**src/rtl/riscv_div_ctrl.sv**
```systemverilog
// rtl/riscv_div_ctrl.sv - iterative restoring divide/remainder controller for the EX stage
module riscv_div_ctrl #(
    parameter int WIDTH = 32
) (
    input  logic             clk,
    input  logic             rst_n,
    input  logic             enable_i,
    input  logic [1:0]       operator_i,
    input  logic [WIDTH-1:0] op_a_i,
    input  logic [WIDTH-1:0] op_b_i,
    input  logic             kill_i,
    input  logic             ex_ready_i,
    output logic [WIDTH-1:0] result_o,
    output logic             ready_o,
    output logic             multicycle_o
);

    typedef enum logic [1:0] {IDLE, CALC, FINISH} state_e;

    state_e           state_q, state_d;
    logic [4:0]       cnt_q, cnt_d;
    logic [WIDTH:0]   r_q, r_d;
    logic [WIDTH-1:0] q_q, q_d;
    logic [WIDTH-1:0] div_q, div_d;
    logic             rem_q, rem_d;
    logic             neg_q, neg_d;
    logic [WIDTH-1:0] res_q, res_d;

    logic             signed_op, a_neg, b_neg, b_zero, ovf;
    logic [WIDTH-1:0] abs_a, abs_b;
    logic [WIDTH:0]   trial, diff, r_step;
    logic             ge;
    logic [WIDTH-1:0] q_step, fin_q, fin_r;

    always_comb begin
        signed_op = ~operator_i[0];
        a_neg     = signed_op & op_a_i[WIDTH-1];
        b_neg     = signed_op & op_b_i[WIDTH-1];
        abs_a     = a_neg ? -op_a_i : op_a_i;
        abs_b     = b_neg ? -op_b_i : op_b_i;
        b_zero    = (op_b_i == '0);
        ovf       = signed_op && (op_a_i == {1'b1, {(WIDTH-1){1'b0}}}) && (op_b_i == '1);

        // One restoring step: shift next dividend bit into R, subtract if it fits.
        trial  = {r_q[WIDTH-1:0], q_q[WIDTH-1]};
        diff   = trial - {1'b0, div_q};
        ge     = (trial >= {1'b0, div_q});
        r_step = ge ? diff : trial;
        q_step = {q_q[WIDTH-2:0], ge};
        fin_q  = neg_q ? -q_step : q_step;
        fin_r  = neg_q ? -r_step[WIDTH-1:0] : r_step[WIDTH-1:0];
    end

    always_comb begin
        state_d = state_q;
        cnt_d   = cnt_q;
        r_d     = r_q;
        q_d     = q_q;
        div_d   = div_q;
        rem_d   = rem_q;
        neg_d   = neg_q;
        res_d   = res_q;
        if (kill_i) begin
            state_d = IDLE;
        end else begin
            case (state_q)
                IDLE: begin
                    if (enable_i) begin
                        rem_d = operator_i[1];
                        if (b_zero) begin
                            res_d   = operator_i[1] ? op_a_i : '1;
                            state_d = FINISH;
                        end else if (ovf) begin
                            res_d   = operator_i[1] ? '0 : {1'b1, {(WIDTH-1){1'b0}}};
                            state_d = FINISH;
                        end else begin
                            r_d     = '0;
                            q_d     = abs_a;
                            div_d   = abs_b;
                            cnt_d   = 5'd31;
                            neg_d   = operator_i[1] ? a_neg : (a_neg ^ b_neg);
                            state_d = CALC;
                        end
                    end
                end
                CALC: begin
                    r_d = r_step;
                    q_d = q_step;
                    if (cnt_q == 5'd0) begin
                        res_d   = rem_q ? fin_r : fin_q;
                        state_d = FINISH;
                    end else begin
                        cnt_d = cnt_q - 5'd1;
                    end
                end
                FINISH: begin
                    if (ex_ready_i) state_d = IDLE;
                end
                default: state_d = IDLE;
            endcase
        end
    end

    always_ff @(posedge clk or negedge rst_n) begin
        if (!rst_n) begin
            state_q <= IDLE;
            cnt_q   <= '0;
            r_q     <= '0;
            q_q     <= '0;
            div_q   <= '0;
            rem_q   <= 1'b0;
            neg_q   <= 1'b0;
            res_q   <= '0;
        end else begin
            state_q <= state_d;
            cnt_q   <= cnt_d;
            r_q     <= r_d;
            q_q     <= q_d;
            div_q   <= div_d;
            rem_q   <= rem_d;
            neg_q   <= neg_d;
            res_q   <= res_d;
        end
    end

    assign result_o     = res_q;
    assign ready_o      = ((state_q == IDLE) && !enable_i) || (state_q == FINISH);
    assign multicycle_o = (state_q != IDLE);

endmodule
```
**config.mk**
```make
export PLATFORM = ihp-sg13g2
export DESIGN_NAME = riscv_div_ctrl
export DESIGN_NICKNAME = d
export VERILOG_FILES = /design/src/rtl/riscv_div_ctrl.sv
export SDC_FILE = /design/constraint.sdc
export NUM_CORES = 1
export LEC_CHECK = 0
export BUFFER_PORTS_ARGS = -buffer_cell sg13g2_buf_2
export CORE_ASPECT_RATIO = 1.1
export CORE_MARGIN = 25
export CORE_UTILIZATION = 50
export CTS_CLUSTER_SIZE = 6
export DETAILED_ROUTE_END_ITERATION = 7
export PLACE_DENSITY = 0.67
export SLEW_MARGIN = 20
export SYNTH_ARGS = -nofsm -noshare
export SYNTH_HDL_FRONTEND = slang
export SYNTH_SLANG_ARGS = --single-unit
```
**constraint.sdc**
```tcl
create_clock -name clk -period 8.8 [get_ports clk]
set_input_delay 1.76 -clock clk [delete_from_list [all_inputs] [get_ports clk]]
set_output_delay 1.76 -clock clk [all_outputs]
set_load 0.05 [all_outputs]
```
==> summary.md <==
| Metric | Value |
|---|---|
| Combinational share of power | `17.6%` |
| All-layer global routing usage | `9.73%` |
| P_int | `1.62 mW` |
| Die Height | `277 um` |
| WP data required | `9060 ps` |
| Htree depth | `5` |
| Most used cell, CP | `buf_1` |
| Arrival @ worst endpoint | `5680 ps` |
| Router iterations before antenna repair | `4` |
| Clk buf depth | `3` |
| Max-cap viol count | `0` |
| Final Hold Viols | `0` |
| Top cells by count, synth | `227 x o21ai_1, 201 x nand2_1, 186 x nor2_1, 183 x buf_1, 139 x a21oi_1` |
| Filler cell count | `2729` |
| Post-route ant nets | `0` |
| Effective utilization at floorplan | `51.1%` |
| Syn Nets | `1943` |
| Status | `finished with violations` |
| Pleak | `1450 nW` |
| Crit path max-delay family | `simple AND/OR/NAND/NOR gates` |
| CTS tree | `built` |
| Die Area | `0.0712 mm^2` |
| Worst Setup End Kind | `flop` |
| Fraction of power spent switching nets | `24.5%` |
| Share of cells above drive strength 1 | `9.06%` |
| CTS buffer count | `49` |
| Sink Count | `137` |
| Slowest cell on the critical path | `nand4_1` |
| Clock power share | `36.6%` |
| Share of the clock period used by the worst path after layout | `61.6%` |
| Clk pin slew, worst setup/hold paths | `30 ps` |
| Setup CP Type | `input port to flop` |
| Worst VDD drop | `0.00159 V` |
| Slew Limit Fails | `0` |
| Synth Register Bits | `137` |
| Top cells by area, synth | `dfrbpq_1 29%, o21ai_1 8.8%, xnor2_1 6.6%` |
| Fin crit period | `5420 ps` |
| # nets final | `1962` |
| Pwr Density | `87.4 mW/mm^2` |
| Normalized max-slew margin | `79.0%` |
| Sequential fraction of the synthesis area | `28.6%` |
| Top cell type's share of synthesized area | `28.6%` |
| Drt total wl | `52400 um` |
| Count of cell types in the netlist | `36` |
| Pins over their fanout limit | `1` |
| # IOs | `105` |
| Footprint of the multi-input gates | `0.0140 mm^2` |
| PostCTS Resize Cnt | `0` |
| Hold Path Class | `flop to flop` |
| Failing checks | `fanout limit` |
| Crit-path cells | `buf_2 -> nor4_2 -> nand4_1 -> nor4_2 -> nand3_1 -> or4_1 -> or4_1 -> or3_1 -> nor4_2 -> nand3_1 -> nor4_2 -> a21oi_2 -> a21oi_2 -> nand2b_1 -> nand2b_2 -> buf_1 -> buf_1 -> buf_1 -> buf_1 -> buf_1 -> mux2_1` |
| Synth Cell Area | `0.0235 mm^2` |
| Synth Instances | `1872` |
| Syn Area/Cell | `12.5 um^2` |
| Final TNS setup | `0 ps` |
| Register area | `0.00671 mm^2` |
| Max FO, Critical Path | `8` |
| Die X | `257 um` |
| CP bufs+invs | `6` |
| Setup Skew | `8.81 ps` |
| RSZ-0062 raised after global routing | `false` |
| Area grow syn2layout | `4.40%` |
| Antenna violations before repair | `0` |
| Reg power frac | `45.8%` |
| Total core area | `0.0459 mm^2` |
| # hold bufs at CTS | `0` |
| Vias after detailed routing | `12600` |
| Yosys warns | `1` |
| Row count | `59` |
| Slew @ Worst Pin | `526 ps` |
| WHS | `281 ps` |
| Detailed placement HPWL | `42100 um` |
| CTS root buffer | `buf_8` |
| Grt ovf | `0` |
| Worst-Skew Late Latency | `380 ps` |
| Detailed-route wire length per cell | `27.6 um` |
| Antenna fix cells | `0` |
| Via/cell ratio | `6.62` |
| Tap cell count | `0` |
| Initial DRC count | `867` |
| Synth Flop Type | `dfrbpq_1` |
| Gpl congestion | `0.503` |
| P_sw | `0.526 mW` |
| Final Worst Setup Slack | `3380 ps` |
| Residual DRC count | `0` |
| CP Launch Type | `input port` |
| Most frequent cell after synthesis | `o21ai_1` |
| Dpl ws | `3060 ps` |
| First-pass GRT wire length | `81400 um` |
| Max stage delay on crit path | `270 ps` |
| F_max | `0.184 GHz` |
| Synth area leader | `dfrbpq_1` |
| Number of port buffers | `104` |
| Vias in the first global route | `12200` |
| Post-CTS setup repair buffer count | `0` |
| Largest net degree at the start of global routing | `17` |
| Final setup fails | `0` |
## power by group through the flow
stage	clock, mW	sequential, mW	combinational, mW
4_1_cts	0.787	0.980	0.375
2_1_floorplan	0	0.937	0.349
3_3_place_gp	0	0.986	0.367
6_report	0.784	0.981	0.378
5_1_grt	0.819	0.989	0.420
3_5_place_dp	0	0.987	0.373
## per-stage QoR
step / cells / util (%) / total power, mW / cell area [um^2]
2_1_floorplan: 1872 / - / 1.29 / 23500
3_3_place_gp: 1840 / 50.0 / 1.35 / 23000
3_5_place_dp: 1840 / 50.0 / 1.36 / 23000
4_1_cts: 1898 / 53.4 / 2.14 / 24500
5_1_grt: 1898 / 53.4 / 2.23 / 24500
6_report: 1898 / 53.4 / 2.14 / 24500
## registers in the layout, summed over array words and instances, names as in the netlist
signal	count
cnt_q	5
rem_q	1
result_o	32
r_q	32
div_q	32
q_q	32
state_q	2
neg_q	1
## kinds of logic (layout without fill, tap and decap cells)
kind of cell / after synthesis / in the layout / share of synthesized area, %
AOI/OAI and AO/OA: 458 / 458 / 19.2
DFF: 137 / 137 / 28.6
and+or+nand+nor: 747 / 747 / 28.2
xor gates and xnor gates: 162 / 162 / 10.0
muxes: 26 / 26 / 2.01
buffers and inverters: 342 / 368 / 12.0
## layout by cell type (no fill, tap or decap), types with 17 or more instances in the layout
cell type  Yosys  final
o21ai_1      227    227
nand2_1      201    201
nor2_1       186    186
a21oi_1      139    139
dfrbpq_1     137    137
buf_1        183    131
xnor2_1      107    107
buf_2         52    104
inv_1         75     84
nand2b_1      55     55
xor2_1        55     55
nor3_1        45     45
nor2b_1       39     39
a221oi_1      39     39
nand3_1       38     38
nand4_1       33     33
buf_8         13     33
and2_1        28     28
a22oi_1       27     27
mux2_1        26     26
a21o_1        23     23
or2_1         19     19
nor4_1        19     19
or3_1         17     17
## path summary, 6_finish.rpt
check                      slack, ps               startpoint                        to  depth (start not counted)
max in group asynchronous       5930                    rst_n  result_o[26]$_DFFE_PN0P_                          6
setup / recovery                3380                op_a_i[1]     div_q[30]$_DFFE_PN0P_                         21
min in group asynchronous       1620                    rst_n        r_q[9]$_DFFE_PN0P_                          1
hold / removal                   280  result_o[5]$_DFFE_PN0P_   result_o[5]$_DFFE_PN0P_                          2
setup reg to reg                3840     div_q[0]$_DFFE_PN0P_  result_o[30]$_DFFE_PN0P_                         18
hold reg to reg                  280  result_o[5]$_DFFE_PN0P_   result_o[5]$_DFFE_PN0P_                          2
## area by class of cell
type / instances / area share (%)
Clock inverter: 9 / 0.200
Sequential cell: 137 / 27.4
Clock buffer: 49 / 6.13
Timing Repair Buffer: 235 / 7.73
Multi-Input combinational cell: 1393 / 56.9
Inverter: 75 / 1.67
## worst register-to-register path, stage by stage (launching register included)
cell and delay [ps]:
dfrbpq_1 290, nor2b_2 220, a221oi_1 110, a221oi_1 480, o21ai_1 330, o21ai_1 300
nand4_1 430, a221oi_1 330, buf_1 260, nand2_2 180, buf_1 180, a221oi_1 240
nand4_1 230, nor4_2 180, nand4_1 310, nor3_2 240, mux2_1 210, nor4_1 220
o21ai_1 100
## per-layer routing
| layer | track usage (%) | wire length [um] |
|---|---|---|
| Metal2 | 25.8 | 28400 |
| Metal3 | 13.9 | 21300 |
| Metal4 | 0.486 | 2730 |
| Metal5 | 0 | 3 |
No activity file was read; power rests on OpenSTA's default activity.
